File: src/rtl/muldiv_pkg.sv
// Shared definitions for the iterative multiply/divide unit with HI/LO registers.
package muldiv_pkg;

    localparam int unsigned WIDTH_DEF = 32;
    localparam int unsigned CNT_W_DEF = 6;

    // op[0] selects divide, op[1] selects signed
    localparam logic [1:0] OP_MULTU = 2'b00;
    localparam logic [1:0] OP_DIVU  = 2'b01;
    localparam logic [1:0] OP_MULT  = 2'b10;
    localparam logic [1:0] OP_DIV   = 2'b11;

    typedef enum logic [1:0] {
        IDLE   = 2'd0,
        RUN    = 2'd1,
        FINISH = 2'd2
    } state_t;

endpackage

File: src/rtl/muldiv_iter.sv
// Datapath for one radix-2 iteration: shift-add multiply or restoring shift-subtract divide.
module muldiv_iter
    import muldiv_pkg::*;
#(
    parameter int unsigned WIDTH = WIDTH_DEF
) (
    input  logic             clk,
    input  logic             rst_n,
    input  logic             load,
    input  logic             step,
    input  logic             op_is_div,
    input  logic [WIDTH-1:0] load_lo,
    input  logic [WIDTH-1:0] load_b,
    output logic [WIDTH-1:0] acc_hi,
    output logic [WIDTH-1:0] acc_lo
);

    logic [WIDTH-1:0] b_r;
    logic [WIDTH:0]   add_sum;
    logic [WIDTH:0]   shl;
    logic [WIDTH:0]   sub_diff;

    // Remainder stays below the divisor, so bit WIDTH of the difference is a clean borrow flag
    always_comb begin
        add_sum  = {1'b0, acc_hi} + (acc_lo[0] ? {1'b0, b_r} : (WIDTH+1)'(0));
        shl      = {acc_hi, acc_lo[WIDTH-1]};
        sub_diff = shl - {1'b0, b_r};
    end

    always_ff @(posedge clk) begin
        if (!rst_n) begin
            acc_hi <= '0;
            acc_lo <= '0;
            b_r    <= '0;
        end else if (load) begin
            acc_hi <= '0;
            acc_lo <= load_lo;
            b_r    <= load_b;
        end else if (step) begin
            if (op_is_div) begin
                if (!sub_diff[WIDTH]) begin
                    acc_hi <= sub_diff[WIDTH-1:0];
                    acc_lo <= {acc_lo[WIDTH-2:0], 1'b1};
                end else begin
                    acc_hi <= shl[WIDTH-1:0];
                    acc_lo <= {acc_lo[WIDTH-2:0], 1'b0};
                end
            end else begin
                acc_hi <= add_sum[WIDTH:1];
                acc_lo <= {add_sum[0], acc_lo[WIDTH-1:1]};
            end
        end
    end

endmodule

File: src/rtl/muldiv_hilo.sv
// Multi-cycle multiply/divide unit with architectural HI/LO, busy/done handshake and MTHI/MTLO.
module muldiv_hilo
    import muldiv_pkg::*;
#(
    parameter int unsigned WIDTH = WIDTH_DEF,
    parameter int unsigned CNT_W = CNT_W_DEF
) (
    input  logic             clk,
    input  logic             rst_n,
    input  logic             start,
    input  logic [1:0]       op,
    input  logic [WIDTH-1:0] in1,
    input  logic [WIDTH-1:0] in2,
    input  logic             mthi,
    input  logic             mtlo,
    input  logic [WIDTH-1:0] wdata,
    output logic             busy,
    output logic             done,
    output logic             div_zero,
    output logic [WIDTH-1:0] hi,
    output logic [WIDTH-1:0] lo
);

    state_t             state;
    logic [CNT_W-1:0]   cnt;
    logic               is_div;
    logic               neg_q;
    logic               neg_r;
    logic               load;
    logic               step;
    logic [WIDTH-1:0]   abs1;
    logic [WIDTH-1:0]   abs2;
    logic [WIDTH-1:0]   acc_hi;
    logic [WIDTH-1:0]   acc_lo;
    logic [WIDTH-1:0]   q_fix;
    logic [WIDTH-1:0]   r_fix;
    logic [2*WIDTH-1:0] prod_fix;

    // Magnitudes for the unsigned core, and sign fix-up of the finished result
    always_comb begin
        load     = (state == IDLE) && start;
        step     = (state == RUN);
        abs1     = (op[1] && in1[WIDTH-1]) ? -in1 : in1;
        abs2     = (op[1] && in2[WIDTH-1]) ? -in2 : in2;
        prod_fix = neg_q ? -{acc_hi, acc_lo} : {acc_hi, acc_lo};
        q_fix    = neg_q ? -acc_lo : acc_lo;
        r_fix    = neg_r ? -acc_hi : acc_hi;
    end

    muldiv_iter #(.WIDTH(WIDTH)) u_iter (
        .clk       (clk),
        .rst_n     (rst_n),
        .load      (load),
        .step      (step),
        .op_is_div (is_div),
        .load_lo   (op[0] ? abs1 : abs2),
        .load_b    (op[0] ? abs2 : abs1),
        .acc_hi    (acc_hi),
        .acc_lo    (acc_lo)
    );

    always_ff @(posedge clk) begin
        if (!rst_n) begin
            state    <= IDLE;
            cnt      <= '0;
            busy     <= 1'b0;
            done     <= 1'b0;
            div_zero <= 1'b0;
            hi       <= '0;
            lo       <= '0;
            is_div   <= 1'b0;
            neg_q    <= 1'b0;
            neg_r    <= 1'b0;
        end else begin
            done <= 1'b0;
            case (state)
                IDLE: begin
                    if (start) begin
                        is_div <= op[0];
                        neg_q  <= op[1] & (in1[WIDTH-1] ^ in2[WIDTH-1]);
                        neg_r  <= op[1] & in1[WIDTH-1];
                        cnt    <= '0;
                        busy   <= 1'b1;
                        if (op[0] && (in2 == '0)) begin
                            div_zero <= 1'b1;
                            state    <= FINISH;
                        end else begin
                            div_zero <= 1'b0;
                            state    <= RUN;
                        end
                    end else begin
                        if (mthi) hi <= wdata;
                        if (mtlo) lo <= wdata;
                    end
                end
                RUN: begin
                    cnt <= cnt + CNT_W'(1);
                    if (cnt == CNT_W'(WIDTH - 1)) state <= FINISH;
                end
                FINISH: begin
                    if (div_zero) begin
                        hi <= '0;
                        lo <= '0;
                    end else if (is_div) begin
                        hi <= r_fix;
                        lo <= q_fix;
                    end else begin
                        {hi, lo} <= prod_fix;
                    end
                    busy  <= 1'b0;
                    done  <= 1'b1;
                    state <= IDLE;
                end
                default: state <= IDLE;
            endcase
        end
    end

endmodule
File: config.mk
export PLATFORM = ihp-sg13g2
export DESIGN_NAME = muldiv_hilo
export DESIGN_NICKNAME = d
export VERILOG_FILES = /design/src/rtl/muldiv_pkg.sv /design/src/rtl/muldiv_iter.sv /design/src/rtl/muldiv_hilo.sv
export SDC_FILE = /design/constraint.sdc
export NUM_CORES = 1
export LEC_CHECK = 0
export ABC_CLOCK_PERIOD_IN_PS = 3100
export BUFFER_PORTS_ARGS = -buffer_cell sg13g2_buf_1
export CORE_ASPECT_RATIO = 0.75
export CORE_UTILIZATION = 30
export DETAILED_ROUTE_END_ITERATION = 10
export PLACE_DENSITY = 0.42
export SYNTH_ARGS = -nofsm -noshare
export SYNTH_HDL_FRONTEND = slang
export SYNTH_HIERARCHICAL = 1
export SYNTH_SLANG_ARGS = --single-unit
File: constraint.sdc
create_clock -name clk -period 3.1 [get_ports clk]
set_clock_uncertainty 0.1 [all_clocks]
set_input_delay 0.155 -clock clk [delete_from_list [all_inputs] [get_ports clk]]
set_output_delay 0.155 -clock clk [all_outputs]
set_load 0.02 [all_outputs]
### Word-level counts from Yosys, hierarchy flattened

Index checks and enable logic that the tools add are counted.

| storage, ports and cells | value |
|---|---|
| bits in registers | 174 |
| bits of input ports | 103 |
| output and inout port bits | 67 |
| word-level logic and storage cells | 83 |

| operators by class | value |
|---|---|
| add/subtract/negate cells | 8 |
| equal/unequal tests | 8 |
| multiplexer cells | 34 |
| bitwise logic cells | 4 |
| reduce and logical (&&, ||, !) cells | 16 |

Operator list:

| operator | number |
|---|---|
| two-way mux 32 bit | 20 |
| negation 32 bit | 4 |
| one-hot mux 32 bit (2 select lines) | 2 |
| two-way mux 64 bit | 1 |
| negation 64 bit | 1 |
| adder 32 x 33 -> 33 bit | 1 |
| subtractor 33 x 32 -> 33 bit | 1 |
| logical NOT 32 bit | 1 |
| one-hot mux 6 bit (2 select lines) | 1 |
| inequality test 2 bit (second input constant) | 4 |
| AND reduction 2 bit | 4 |
| adder 6 x 1 -> 6 bit (second input constant) | 1 |
| equality test 6 x 5 -> 1 bit (second input constant) | 1 |
| two-way mux 2 bit | 3 |
| two-way mux 6 bit | 1 |
| AND reduction 3 bit | 2 |
| nonzero test 2 bit | 3 |
| logical AND 1 bit | 4 |
| two-way mux 1 bit | 4 |
| one-hot mux 2 bit (2 select lines) | 1 |
| bitwise AND 1 bit | 2 |
| equality test 2 x 1 -> 1 bit (second input constant) | 1 |
| equality test 2 bit (second input constant) | 1 |
| logical NOT 2 bit | 1 |
| 5 further kinds | 5 |

### Longest topological paths before layout

Gate-level depths: netlist of the first run.

| depth | value |
|---|---|
| depth after elaboration | 5 |
| mapped depth | 18 |
| mapped depth without buffers | 14 |

### Cells and area by module

The synthesis of the first run kept the hierarchy.

By module, submodules not included:

| module | instances | cells an instance | area an instance (um^2) | seq. area each (um^2) |
|---|---|---|---|---|
| muldiv_iter | 1 | 1484 | 17885.3 | 4702.9 |
| muldiv_hilo | 1 | 974 | 13166.1 | 3821.1 |

### Worst setup path before layout of the first run

OpenSTA, ideal clock, no wires.

| timing path | value |
|---|---|
| path kind | register to register |
| start point | register u_iter.acc_hi[1] |
| end point | register u_iter.acc_hi[27] |
| setup time | 0.119 ns |
| arrival | 2.290 ns |
| required time | 2.881 ns |
| setup slack | 0.591 ns |
| cell stages (with the launch flop) | 19 |
| path buffers | 4 |
| clock period less this slack | 2.509 ns |
| path through | dfrbpq_1 > buf_16 > nor2b_1 > nand2b_1 > o21ai_1 > a221oi_1 > buf_4 > a221oi_1 > or3_1 > a21oi_2 > o21ai_1 > a22oi_1 > buf_4 > mux2_1 > buf_8 > nor4_2 > xnor2_1 > a21oi_1 > a21o_1 |

| on the way | value |
|---|---|
| cells in the longest elaborated chain, start to end | 3 |
| elaborated cells between the ends (all ways) | 4 |
| classes of those cells | 2 x add/sub; 2 x mux |

RTL lines:

| item | line | text |
|---|---|---|
| start: declaration | muldiv_iter.sv:14 | `output logic [WIDTH-1:0] acc_hi,` |
| start signal: assignment | muldiv_iter.sv:42 | `acc_hi <= sub_diff[WIDTH-1:0];` |
| start signal: assignment | muldiv_iter.sv:45 | `acc_hi <= shl[WIDTH-1:0];` |
| start signal: assignment | muldiv_iter.sv:49 | `acc_hi <= add_sum[WIDTH:1];` |
| subtractor 33 x 32 -> 33 bit | muldiv_iter.sv:27 | `sub_diff = shl - {1'b0, b_r};` |
| two-way mux 32 bit | muldiv_iter.sv:41 | `if (!sub_diff[WIDTH]) begin` |
| two-way mux 32 bit (*) | muldiv_iter.sv:40 | `if (op_is_div) begin` |

Every way passes the cells marked *; elsewhere a longest branch is shown, timed or not.
A chain may end at the register's enable or synchronous reset.

### Worst setup path after layout of the first run

| timing path | value |
|---|---|
| start point | register u_iter.acc_hi[21] |
| end point | register u_iter.acc_hi[26] |

Same word-level chain as after synthesis.

==> run summary, run 1 <==
In this run the static leakage power is 4.24 uW. CTS built an H-tree with a depth of 5. The run finished, with violations left.

TritonCTS built the clock tree. 0 antenna diodes ended up in the layout. Summing the areas of all xor and xnor instances in the mapped netlist gives 10.5% of the synthesized area.

After synthesis, the share of cell area in mux cells is 3.93%. The logs give 0 for the number of hold-slack violations in the final timing report and 0 for the global route total overflow. The highest cell delay on the worst timing path is 360 ps.

Summed over all failing endpoints, the final setup total negative slack is 0 ps. The die is 314 um tall. Number of iterations in the first detailed-routing pass: 6. Setup repair after global routing left no endpoint under its margin.

Library cell used as clock root buffer: sg13g2_buf_16. The count of cells resized by post-cts repair was 0; the synthesis-to-finish area growth was 17.6%. The checks that failed: fanout limit. The logs give 0.0365 sq mm for the total non-filler cell area in the finished layout and 100 mm for the wire length reported by the detailed router. The synthesized netlist devotes 28.4% of its cell area to simple gates. Number of max-fanout violations in the final report: 1.

The kind of start point of the critical path was a flop. The tools report the count of nets after finishing as 3045. The power per unit of standard cell area is 227 mW/mm^2.

The tools report the HPWL reported at the end of detailed placement as 84.5 mm. The clock passes through at most 3 buffers. The critical path is of the flop to flop type. The actual slew at the worst max-slew pin came out at 613 ps. The placeable core region was 0.102 sq mm; the setup-violating endpoint count in the final report was 0.

The first routing iteration left 1048 violations. The run gives 310 ps as the clock latency on the worst-skew pair. The number of filler instances in the final layout came out at 6907. Leaving out fill and tap cells, the most frequent cell in the layout is sg13g2_buf_1. For the worst setup path, the data required time is 3180 ps. Walking the worst path, the cells encountered are nor2b_1 -> nor4_1 -> nand4_1 -> o21ai_1 -> or2_1 -> o21ai_1 -> a22oi_1 -> mux2_1 -> buf_1 -> nor3_1 -> xnor2_1 -> mux2_1 -> a21oi_1.

The run gives 18900 as the number of global-route vias before repair. The worst setup path is captured at a flop. The number of antenna violations at the first check in global routing was 0.

The count of pins over their slew limit is 0, and the minimum hold slack is 104 ps. The combinational family with the most area after synthesis is simple AND/OR/NAND/NOR gates. The share of post-route cells with drive strength above 1 was 3.79%. For the unique cell type count in the Yosys netlist, the log shows 43. The overall die width is 407 um. The library cells used most frequently in the layout, excluding fill and tap cells, are sg13g2_buf_1 (439), sg13g2_o21ai_1 (342), sg13g2_nand2_1 (284). For the worst setup path, the data arrival time is 2990 ps. Max-cap violations in this run came to 0. After synthesis, the mean cell area works out to 12.6 sq um. The run gives 0.0337 sq mm as the placed standard-cell area. The depth of the worst register-to-register path was 13. The die covers 0.127 sq mm. The first global-routing pass estimated 146 mm of wire.

After detailed routing, the average wire length per cell comes to 33.9 um. Headroom to the max-slew limit came out at 75.5%. Cell area after technology mapping: 0.0311 sq mm.

The via count came out at 18400. Based on the critical path, the design can be clocked at up to 0.343 GHz. Of all nets on the critical path, the largest fanout is 8. For this run, design rule violations remaining after detail routing come to 0. The clock net in this run drives a total of 174 sinks.

170 I/O pins were placed. Entering global routing, the biggest net connects 17 pins. The share of the clock period used by the worst path came out at 94.0%. Most frequently used flop master after synthesis: sg13g2_dfrbpq_1. For this run, the number of Yosys warnings is 4.

The number of buffers added by the clock tree synthesis step came out at 49. At the end of routability-driven placement, the weighted congestion stood at 0.520. The synthesized instance count was 2458.

The combined global-route utilization of all metal layers is 10.1%, and the worst IR drop on VDD is 6.57 mV. Along the worst hold path, the cell count comes to 3. In this run, synthesis produced a sequential element count of 174. The share of the Yosys chip area taken by registers is 27.5%. The path category of the worst min-delay check is input pin to flop. On the critical path, the stage with the largest delay is an instance of sg13g2_dfrbpq_1. The via-per-instance ratio works out to 6.22. For this configuration, the core starts out at a cell density of 30.3%.

The tools report the number of tapcells as 0. Row generation in the floorplan step produced 73 rows. The count of port buffers added during placement is 169, and the total power is 8300 uW.

The synthesized netlist devotes 22.0% of its cell area to compound gates. The clock edge transition at the registers on the reported setup and hold paths was 30 ps; the time the worst path needs with I/O delays and setup was 2910 ps. The tools report the antenna violation net count after detailed routing as 0.
## flip-flops by register name, summed over array words and instances (netlist names)
name           count
lo                32
hi                32
cnt                6
u_iter/acc_lo     32
busy               1
neg_r              1
neg_q              1
div_zero           1
state              2
done               1
u_iter/b_r        32
u_iter/acc_hi     32
is_div             1
## routing by layer
layer / up-vias / wire length (um) / track usage, %
Metal1: 9410 / - / -
Metal2: 8620 / 45200 / 21.1
Metal3: 350 / 52900 / 19.4
Metal4: 5 / 1930 / 0.0198
Metal5: - / 42 / 0
## synthesized netlist by cell type, types with 17 or more instances
cell | number | area [sq um]
sg13g2_buf_1 | 183 | 1330
sg13g2_nand2_1 | 284 | 2060
sg13g2_and2_1 | 100 | 907
sg13g2_xnor2_1 | 156 | 2260
sg13g2_a221oi_1 | 59 | 856
sg13g2_nor4_1 | 22 | 240
sg13g2_nor3_2 | 17 | 278
sg13g2_mux2_1 | 65 | 1180
sg13g2_a21oi_1 | 174 | 1580
sg13g2_or2_1 | 34 | 308
sg13g2_nand3_1 | 96 | 871
sg13g2_buf_2 | 19 | 172
sg13g2_dfrbpq_1 | 174 | 8520
sg13g2_inv_1 | 78 | 425
sg13g2_a22oi_1 | 54 | 586
sg13g2_xor2_1 | 69 | 1000
sg13g2_nor3_1 | 70 | 635
sg13g2_nand2b_1 | 41 | 372
sg13g2_nor2b_1 | 50 | 454
sg13g2_nand4_1 | 24 | 261
sg13g2_nor2_1 | 191 | 1390
sg13g2_a21o_1 | 49 | 622
sg13g2_and3_1 | 18 | 229
sg13g2_o21ai_1 | 342 | 3100
## kinds of logic after synthesis
kind of cell | count (synthesis)
buf+inv | 304
other cells | 2
simple gates | 1003
xor+xnor | 225
flops | 174
compound gates | 683
mux | 67
## critical path: cells and delay by family, from the launching register on
family                    cells  cell delay, ps
muxes                         2             340
xor gates and xnor gates      1             150
and+or+nand+nor               5            1110
AOI/OAI and AO/OA             4             530
buffers and inverters         1             190
DFF                           1             360
## metrics by stage
step | utilization, % | worst slack [ps] | instances
after floorplan | - | 591 | 2630
after global placement | 32.9 | 291 | 2858
after detailed placement | 32.9 | 212 | 2858
after CTS | 35.7 | 161 | 2953
after global routing | 35.7 | 4.13 | 2954
final | 35.7 | 187 | 2954
## where the power goes
part | internal, uW | total [uW] | switching [uW]
clock network | 2300 | 3300 | 991
registers | 3220 | 3350 | 130
logic | 628 | 1660 | 1030
## what timing repair did
action,in CTS,in global routing
hold buffers,32,0
setup endpoints to repair,0,7
setup buffers,0,1
endpoints found under the hold margin,57,0
## path summary, 6_finish.rpt
check / startpoint / to / slack (ps)
worst max-delay path: u_iter/acc_hi[21] / u_iter/acc_hi[26] / 190
worst min-delay path: rst_n / lo[15] / 100
worst min register to register: hi[30] / hi[30] / 210
worst max register to register: u_iter/acc_hi[21] / u_iter/acc_hi[26] / 190
## area by class of cell
type                       instances  area (sq um)  area share, %
tie                              174          1260           3.46
timing repair buffer             486          3860           10.6
multi-input combinational       1978         20100           55.1
clock inverter                    14          76.2          0.209
clock buffer                      49          2220           6.09
sequential                       174          8520           23.3
inverter                          79           432           1.18
Note: power is estimated with default switching activity, not from simulation.
==> run 2: changes to the inputs <==
Settings changed: SYNTH_HIERARCHICAL 1 to unset.
==> run 2 against run 1 <==
The run still ends with fanout limit unresolved. Sequential cell count did not move. Clock-buffer cell count did not move. Synthesized cell count increased by 2.7%. Combinational power about the same. Sequential power is essentially flat. Fmax fell by 2.0%. Sequential share of layout area up 0.43 points.
==> run summary, run 2 <==
The flow ran to the end, but the final reports show violations. Failing checks: fanout limit (unchanged). The most common cell after layout, fill and taps aside was sg13g2_buf_1 (unchanged).

Number of DRC violations after detailed routing: 0 (unchanged). The actual slew at the worst max-slew pin was 663 ps (was 613 ps); the antenna violation net count after detailed routing was 0 (unchanged). The tools report the library cell used as clock root buffer as sg13g2_buf_16 (unchanged). The unique cell type count in the Yosys netlist is 37 (was 43), and the number of global-route vias before repair is 19400 (was 18900). The number of max-fanout violations in the final report was 1 (unchanged); the wire length of the first global-routing pass was 149 mm (was 146 mm). For the portion of the post-synthesis area used by sequential elements, the log shows 27.5% (about the same).

Post-synthesis share of cell area spent on and, or, nand and nor gates: 25.5% (was 28.4%). The count of pins over their slew limit is 0 (unchanged), and the global routing usage on Metal3 is 20.3% (was 19.4%). The portion of netlist area occupied by mux cells came out at 2.63% (was 3.93%). The HPWL reported at the end of detailed placement is 86.8 mm (was 84.5 mm). The path category of the worst min-delay check is input pin to flop (unchanged). Final non-filler cell total: 2938 (was 2954).

The run gives 300 ps (was 310 ps) as the clock latency on the worst-skew pair. Most frequent cells in the layout: sg13g2_buf_1 (452), sg13g2_a21oi_1 (281), sg13g2_o21ai_1 (280) (was sg13g2_buf_1 (439), sg13g2_o21ai_1 (342), sg13g2_nand2_1 (284)). The post-synthesis average cell area was 12.3 sq um (was 12.6 sq um); the synthesized instance count was 2525 (was 2458). The logs give 3180 ps (about the same) for the required arrival time at the worst endpoint and 0.0331 sq mm (was 0.0337 sq mm) for the placed standard-cell area. The synthesis-to-finish area growth is 15.6% (was 17.6%). The share of the clock period used by the worst path was 95.9% (was 94.0%). The top fanout value on the critical path came out at 7 (was 8). The wire length per cell after detailed routing is 35.0 um (was 33.9 um). Overall die width: 406 um (was 407 um). For the worst setup slack before clock tree synthesis, the log shows 185 ps (was 212 ps).

Setup-violating endpoint count in the final report: 0 (unchanged). The run gives 5 (was 6) as the number of iterations in the first detailed-routing pass. The area of the die is 0.127 sq mm (about the same).

The time the worst path needs with I/O delays and setup is 2970 ps (was 2910 ps). Total non-filler cell area in the finished layout: 0.0359 sq mm (was 0.0365 sq mm). Setup repair after global routing could not meet its margin everywhere. Worst path arrival time: 3050 ps (was 2990 ps). Count of routing violations after the opening detailed-route iteration: 1171 (was 1048). TritonCTS built the clock tree. The count of port buffers added during placement was 169 (unchanged). The number of warnings issued by yosys is 1 (was 4), and the total number of placement rows is 73 (unchanged). The die height was 314 um (about the same). The kind of start point of the critical path is a flop (unchanged). The combinational family with the most area after synthesis was simple AND/OR/NAND/NOR gates (unchanged).

For the number of diodes added for antenna fixing, the log shows 0 (unchanged). The tools report the cell total after placement as 2846 (was 2858). The post-synthesis register bit count was 174 (unchanged); the number of filler instances in the final layout was 7031 (was 6907). Metal2 track utilization from global routing: 20.9% (was 21.1%).

The global route total overflow came out at 0 (unchanged). The pin count of the biggest net entering global routing was 17 (unchanged). Most frequent cells after synthesis: sg13g2_a21oi_1 (281), sg13g2_o21ai_1 (280), sg13g2_nor2_1 (260), sg13g2_buf_1 (254), sg13g2_nand2_1 (235) (was sg13g2_o21ai_1 (342), sg13g2_nand2_1 (284), sg13g2_nor2_1 (191), sg13g2_buf_1 (183)). For the remaining max-slew budget at the tightest pin, the log shows 73.6% (was 75.5%). The post-layout utilization of the core came out at 35.0% (was 35.7%).

The power per unit of standard cell area is 230 mW/mm^2 (was 227 mW/mm^2). The setup total negative slack was 0 ps (unchanged); the number of tapcells was 0 (unchanged). Area contributors post-synth: sg13g2_dfrbpq_1 (27%), sg13g2_a21oi_1 (8.2%), sg13g2_o21ai_1 (8.2%), sg13g2_xnor2_1 (7.8%), sg13g2_nor2_1 (6.1%) (was sg13g2_dfrbpq_1 (27%), sg13g2_o21ai_1 (10%), sg13g2_xnor2_1 (7.3%), sg13g2_nand2_1 (6.6%), sg13g2_a21oi_1 (5.1%)). The tools report the wire length reported by the detailed router as 103 mm (was 100 mm). The cell taking the most area after synthesis is sg13g2_dfrbpq_1 (unchanged).

The tools report the placeable core region as 0.102 sq mm (unchanged). The classification of the worst setup path was flop to flop (unchanged). Most frequently used flop master after synthesis: sg13g2_dfrbpq_1 (unchanged). For the smallest setup slack after layout, the log shows 128 ps (was 187 ps). For the largest buffer count on any clock path, the log shows 3 (unchanged). The fraction of the mapped netlist area in compound gates was 23.5% (was 22.0%); the via-per-instance ratio was 6.30 (was 6.22). For the weighted congestion at the end of routability-driven global placement, the log shows 0.519 (was 0.520). The run gives 0.336 GHz (was 0.343 GHz) as the maximum clock frequency.

The Metal4 capacity usage during global routing was 0.165% (was 0.0198%). The combined global-route utilization of all metal layers was 10.4% (was 10.1%); the number of antenna violations at the first check in global routing was 0 (unchanged). The initial core utilization was 30.3% (about the same); the xor/xnor share of the synthesized area was 10.3% (was 10.5%).

The count of nets after finishing is 3029 (was 3045). The proportion of netlist area held by the largest area contributor was 27.5% (about the same). For the number of maximum-capacitance violations, the log shows 0 (unchanged). The run gives 5 (unchanged) as the deepest level of the CTS H-tree. The run gives 49 (unchanged) as the number of buffers added by the clock tree synthesis step. The cell area after technology mapping came out at 0.0310 sq mm (was 0.0311 sq mm).

The number of hold-slack violations in the final timing report is 0 (unchanged), and the share of post-route cells with drive strength above 1 is 3.34% (was 3.79%). Worst IR drop on VDD: 4.17 mV (was 6.57 mV). The clock edge transition at the registers on the reported setup and hold paths is 20 ps (was 30 ps). The tools report the critical path endpoint category as a flop (unchanged). The number of top-level pins was 170 (unchanged).

The clock sink count is 174 (unchanged). For the via count, the log shows 18500 (was 18400). The most frequent cell after synthesis is sg13g2_a21oi_1 (was sg13g2_o21ai_1). The tools report the leakage power figure as 4.26 uW (was 4.24 uW).

The most crowded layer after global routing is Metal2 (unchanged).
run 2: cell count changes after synthesis, moves of 31 or more:
cell,previous run,this run
sg13g2_nand2_1,284,235
sg13g2_o21ai_1,342,280
sg13g2_buf_1,183,254
sg13g2_a21oi_1,174,281
sg13g2_nand3_1,96,50
sg13g2_a22oi_1,54,121
sg13g2_nor2_1,191,260
sg13g2_a21o_1,49,18
sg13g2_and2_1,100,49
run 2: critical path, cell delays in order, from the launching register on:
cell and delay (ps):
sg13g2_dfrbpq_1 260, sg13g2_buf_1 170, sg13g2_a21oi_1 180, sg13g2_nor4_1 140
sg13g2_o21ai_1 120, sg13g2_nand4_1 170, sg13g2_nand4_1 90, sg13g2_buf_1 140
sg13g2_nand4_1 340, sg13g2_a22oi_1 200, sg13g2_buf_4 140, sg13g2_a21o_1 80
sg13g2_buf_1 90, sg13g2_a21oi_1 60, sg13g2_nor3_1 170, sg13g2_mux2_1 240
sg13g2_a22oi_1 100, sg13g2_o21ai_1 50
run 2: area by class of cell:
| class | instances | area [sq um] | share of cell area [%] |
|---|---|---|---|
| clock inverter | 14 | 76.2 | 0.212 |
| tie | 174 | 1260 | 3.52 |
| inverter | 82 | 446 | 1.24 |
| timing repair buffer | 510 | 4100 | 11.4 |
| multi-input combinational | 1935 | 19200 | 53.6 |
| sequential | 174 | 8530 | 23.8 |
| clock buffer | 49 | 2220 | 6.20 |
run 2: per-stage QoR:
step                total power (uW)  hold WS (ps)
detailed placement              4960           186
global route                    8590          13.3
finish                          8260          67.2
CTS                             8290          3.61
global placement                4960           175
floorplan                       4440           164
run 2: path summary, 6_finish.rpt:
kind	slack (ps)	start	cells past startpoint	to
max	130	u_iter.acc_hi[12]	17	u_iter.acc_hi[27]
min	70	wdata[14]	3	hi[14]
max reg2reg	130	u_iter.acc_hi[12]	17	u_iter.acc_hi[27]
min reg2reg	190	cnt[4]	2	cnt[4]
run 2: layer usage:
metal,wire length [um],vias up
Metal5,294,-
Metal2,44900,8689
Metal4,2520,14
Metal1,-,9368
Metal3,55200,428
run 2: timing repair:
item                                   CTS  global route
setup buffers                            0             3
setup endpoints to repair                0            18
resized for setup                        0             2
endpoints found under the hold margin   31             0
hold buffers                            26             0
run 2: cells by family (layout without fill, tap and decap cells):
group	after synthesis	after routing
AOI/OAI and AO/OA	746	746
xor gates and xnor gates	221	221
buffers and inverters	415	655
DFF	174	174
muxes	45	45
other	1	174
and+or+nand+nor	923	923
run 2: power by group:
group	switching [uW]	internal (uW)	total (uW)
registers	129	3220	3340
logic	1030	600	1630
clock network	974	2300	3280
==> run 3: changes to the inputs <==
Settings changed: PLACE_DENSITY 0.42 to 0.51, SYNTH_HIERARCHICAL set to 1.
==> run 3 against run 2 <==
The flow still finishes with violations (fanout limit). Total power about the same. Largest cell class unchanged. Critical path type unchanged. Combinational power about the same. Worst hold slack worse by 16 ps.
==> run summary, run 3 (same netlist as run 1, synthesis figures left out) <==
The run gives 2990 ps (was 3050 ps) as the worst path arrival time. The most common cell after layout, fill and taps aside was sg13g2_buf_1 (unchanged). The share of the clock period used by the worst path was 94.2% (was 95.9%); the wire length of the first global-routing pass was 139 mm (was 149 mm).

The run finished, with violations left. Cell breakdown of the critical path: a22oi_1 -> or3_1 -> nand4_1 -> nand4_1 -> nand3_1 -> a221oi_1 -> buf_1 -> a221oi_1 -> o21ai_1 -> nand3_1 -> and2_1 -> a221oi_1 -> nand3b_1 -> and3_1 -> a21oi_1 (was buf_1 -> a21oi_1 -> nor4_1 -> o21ai_1 -> nand4_1 -> nand4_1 -> buf_1 -> nand4_1 -> a22oi_1 -> buf_4 -> a21o_1 -> buf_1 -> a21oi_1 -> nor3_1 -> mux2_1 -> a22oi_1 -> o21ai_1). The run gives 0 (unchanged) as the number of maximum-capacitance violations. The cell count along the critical path is 15 (was 17).

The kind of start point of the critical path was a flop (unchanged). Setup-violating endpoint count in the final report: 0 (unchanged). Die height: 314 um (about the same). The synthesis-to-finish area growth came out at 17.0% (was 15.6%). The actual slew at the worst max-slew pin was 665 ps (was 663 ps); the weighted congestion at the end of routability-driven global placement was 0.537 (was 0.519). The share of post-route cells with drive strength above 1 was 3.67% (was 3.34%); the deepest level of the CTS H-tree was 5 (unchanged). The number of max-fanout violations in the final report is 1 (unchanged). The placeable core region is 0.102 sq mm (unchanged). The number of instances on the worst hold path was 4 (was 3). Most frequent cells in the layout: sg13g2_buf_1 (434), sg13g2_o21ai_1 (342), sg13g2_nand2_1 (284) (was sg13g2_buf_1 (452), sg13g2_a21oi_1 (281), sg13g2_o21ai_1 (280)).

The logs give 5.24 mV (was 4.17 mV) for the worst IR drop on VDD and 2847 (was 2846) for the cell total after placement. Classification of the worst setup path: flop to flop (unchanged). The overall die width works out to 407 um (was 406 um). The setup total negative slack is 0 ps (unchanged).

The critical path buffer and inverter count is 1 (was 4), and the area of the die is 0.127 sq mm (about the same). The logs give 310 ps (was 300 ps) for the clock latency on the worst-skew pair and 0 (unchanged) for the count of pins over their slew limit. The number of DRC violations after detailed routing was 0 (unchanged). The tools report the count of nets after finishing as 3030 (was 3029). For the sequential share of power, the log shows 40.4% (was 40.5%). The logs give 35.5% (was 35.0%) for the post-layout utilization of the core and 73 (unchanged) for the total number of placement rows. Worst setup slack before clock tree synthesis: 185 ps (about the same). The via count came out at 18500 (about the same). The leakage power figure was 4.26 uW (about the same); the number of diodes added for antenna fixing was 0 (unchanged). The antenna violation net count after detailed routing is 0 (unchanged), and the wire length reported by the detailed router is 93.8 mm (was 103 mm). The global route total overflow came out at 0 (unchanged). The run gives 0 (unchanged) as the number of hold-slack violations in the final timing report. The critical path endpoint category was a flop (unchanged). For the fraction of power consumed by combinational cells, the log shows 19.8% (about the same).

For the remaining max-slew budget at the tightest pin, the log shows 73.5% (was 73.6%). Initial core utilization: 30.3% (about the same). The HPWL reported at the end of detailed placement was 78.4 mm (was 86.8 mm). The run gives 6140 uW (was 6120 uW) as the internal power summed over all cells. The final non-filler cell total is 2939 (was 2938). Setup repair after global routing left no endpoint under its margin. The count of routing violations after the opening detailed-route iteration is 1046 (was 1171), and the via-per-instance ratio is 6.31 (was 6.30).

Failing checks: fanout limit (unchanged). The library cell contributing the largest single delay on the critical path was sg13g2_nand4_1 (unchanged). The combined global-route utilization of all metal layers was 9.41% (was 10.4%).

The path category of the worst min-delay check is input pin to flop (unchanged). The power per unit of standard cell area came out at 227 mW/mm^2 (was 230 mW/mm^2). The net switching power figure is 2120 uW (was 2130 uW). The required arrival time at the worst endpoint is 3170 ps (was 3180 ps), and the number of filler instances in the final layout is 6867 (was 7031).

The time the worst path needs with I/O delays and setup came out at 2920 ps (was 2970 ps). The depth of the worst register-to-register path was 15 (was 17). The number of buffers added by the clock tree synthesis step is 49 (unchanged), and the switching portion of total power is 25.7% (was 25.8%). The pin count of the biggest net entering global routing is 17 (unchanged). The smallest setup slack after layout was 180 ps (was 128 ps); the largest buffer count on any clock path was 3 (unchanged).

The register-to-register setup slack came out at 180 ps (was 130 ps). The count of port buffers added during placement is 169 (unchanged). TritonCTS built the clock tree. Maximum clock frequency: 0.342 GHz (was 0.336 GHz). The number of antenna violations at the first check in global routing was 0 (unchanged). The top fanout value on the critical path works out to 6 (was 7). The gate family responsible for the most delay along the worst path is simple AND/OR/NAND/NOR gates (unchanged). The highest cell delay on the worst timing path was 320 ps (was 340 ps); the wire length per cell after detailed routing was 31.9 um (was 35.0 um). The library cell used as clock root buffer is sg13g2_buf_16 (unchanged). The number of iterations in the first detailed-routing pass came out at 5 (unchanged). Number of global-route vias before repair: 18900 (was 19400).

The run gives 0 (unchanged) as the number of tapcells. Counting stages on the worst path, the most repeated cell is sg13g2_a221oi_1. The number of top-level pins is 170 (unchanged), and the clock edge transition at the registers on the reported setup and hold paths is 20 ps (about the same).

The logs give 39.8% (was 39.7%) for the portion of total power attributed to the clock network and 174 (unchanged) for the clock sink count.
## run 3: power by group through the flow
stage | logic [uW] | registers [uW] | clock network (uW)
after floorplan | 1120 | 3320 | 0
after global routing | 1800 | 3360 | 3410
after global placement | 1580 | 3360 | 0
final | 1640 | 3340 | 3290
after CTS | 1610 | 3340 | 3310
after detailed placement | 1590 | 3360 | 0
## run 3: path summary, 6_finish.rpt
path	endpoint	from
worst max register to register	u_iter/acc_hi[30]	u_iter/b_r[0]
worst min-delay path	hi[31]	wdata[31]
worst min register to register	neg_r	neg_r
worst max-delay path	u_iter/acc_hi[30]	u_iter/b_r[0]
## run 3: area by class of cell
type | count | area (sq um) | share of cell area [%]
clock inverters | 14 | 76.2 | 0.210
inverters | 79 | 432 | 1.19
clock buffers | 49 | 2220 | 6.12
tie cells | 174 | 1260 | 3.48
repair buffers | 471 | 3680 | 10.1
flip-flops and latches | 174 | 8520 | 23.5
multi-input cells | 1978 | 20100 | 55.4
## run 3: what timing repair did
| item | CTS | global route |
|---|---|---|
| endpoints found under the hold margin | 33 | 0 |
| setup endpoints to repair | 0 | 15 |
| setup buffers | 0 | 3 |
| hold buffers | 26 | 0 |
| gates resized for setup | 0 | 1 |
## run 3: worst reg2reg max path, stage delays in order (launching register included)
cell and delay (ps):
sg13g2_dfrbpq_1 240, sg13g2_a22oi_1 150, sg13g2_or3_1 140, sg13g2_nand4_1 320
sg13g2_nand4_1 160, sg13g2_nand3_1 190, sg13g2_a221oi_1 180, sg13g2_buf_1 170
sg13g2_a221oi_1 190, sg13g2_o21ai_1 170, sg13g2_nand3_1 170, sg13g2_and2_1 120
sg13g2_a221oi_1 190, sg13g2_nand3b_1 120, sg13g2_and3_1 130, sg13g2_a21oi_1 60
## run 3: per-layer routing
layer / GRT usage (%) / part of all wire, % / vias to the layer above / wire length, um
Metal5: 0 / 0.064 / - / 60
Metal4: 0.264 / 3.4 / 10 / 3230
Metal3: 18.1 / 53 / 513 / 49900
Metal2: 19.2 / 43 / 8639 / 40700
Metal1: - / - / 9372 / -
## run 3: metrics by stage
step	total power, uW	area (sq um)	hold slack [ps]
final	8270	36300	51.2
after detailed placement	4950	33600	208
after CTS	8260	36300	0.693
after global placement	4930	33600	209
after floorplan	4450	32300	184
after global routing	8570	36300	2.00
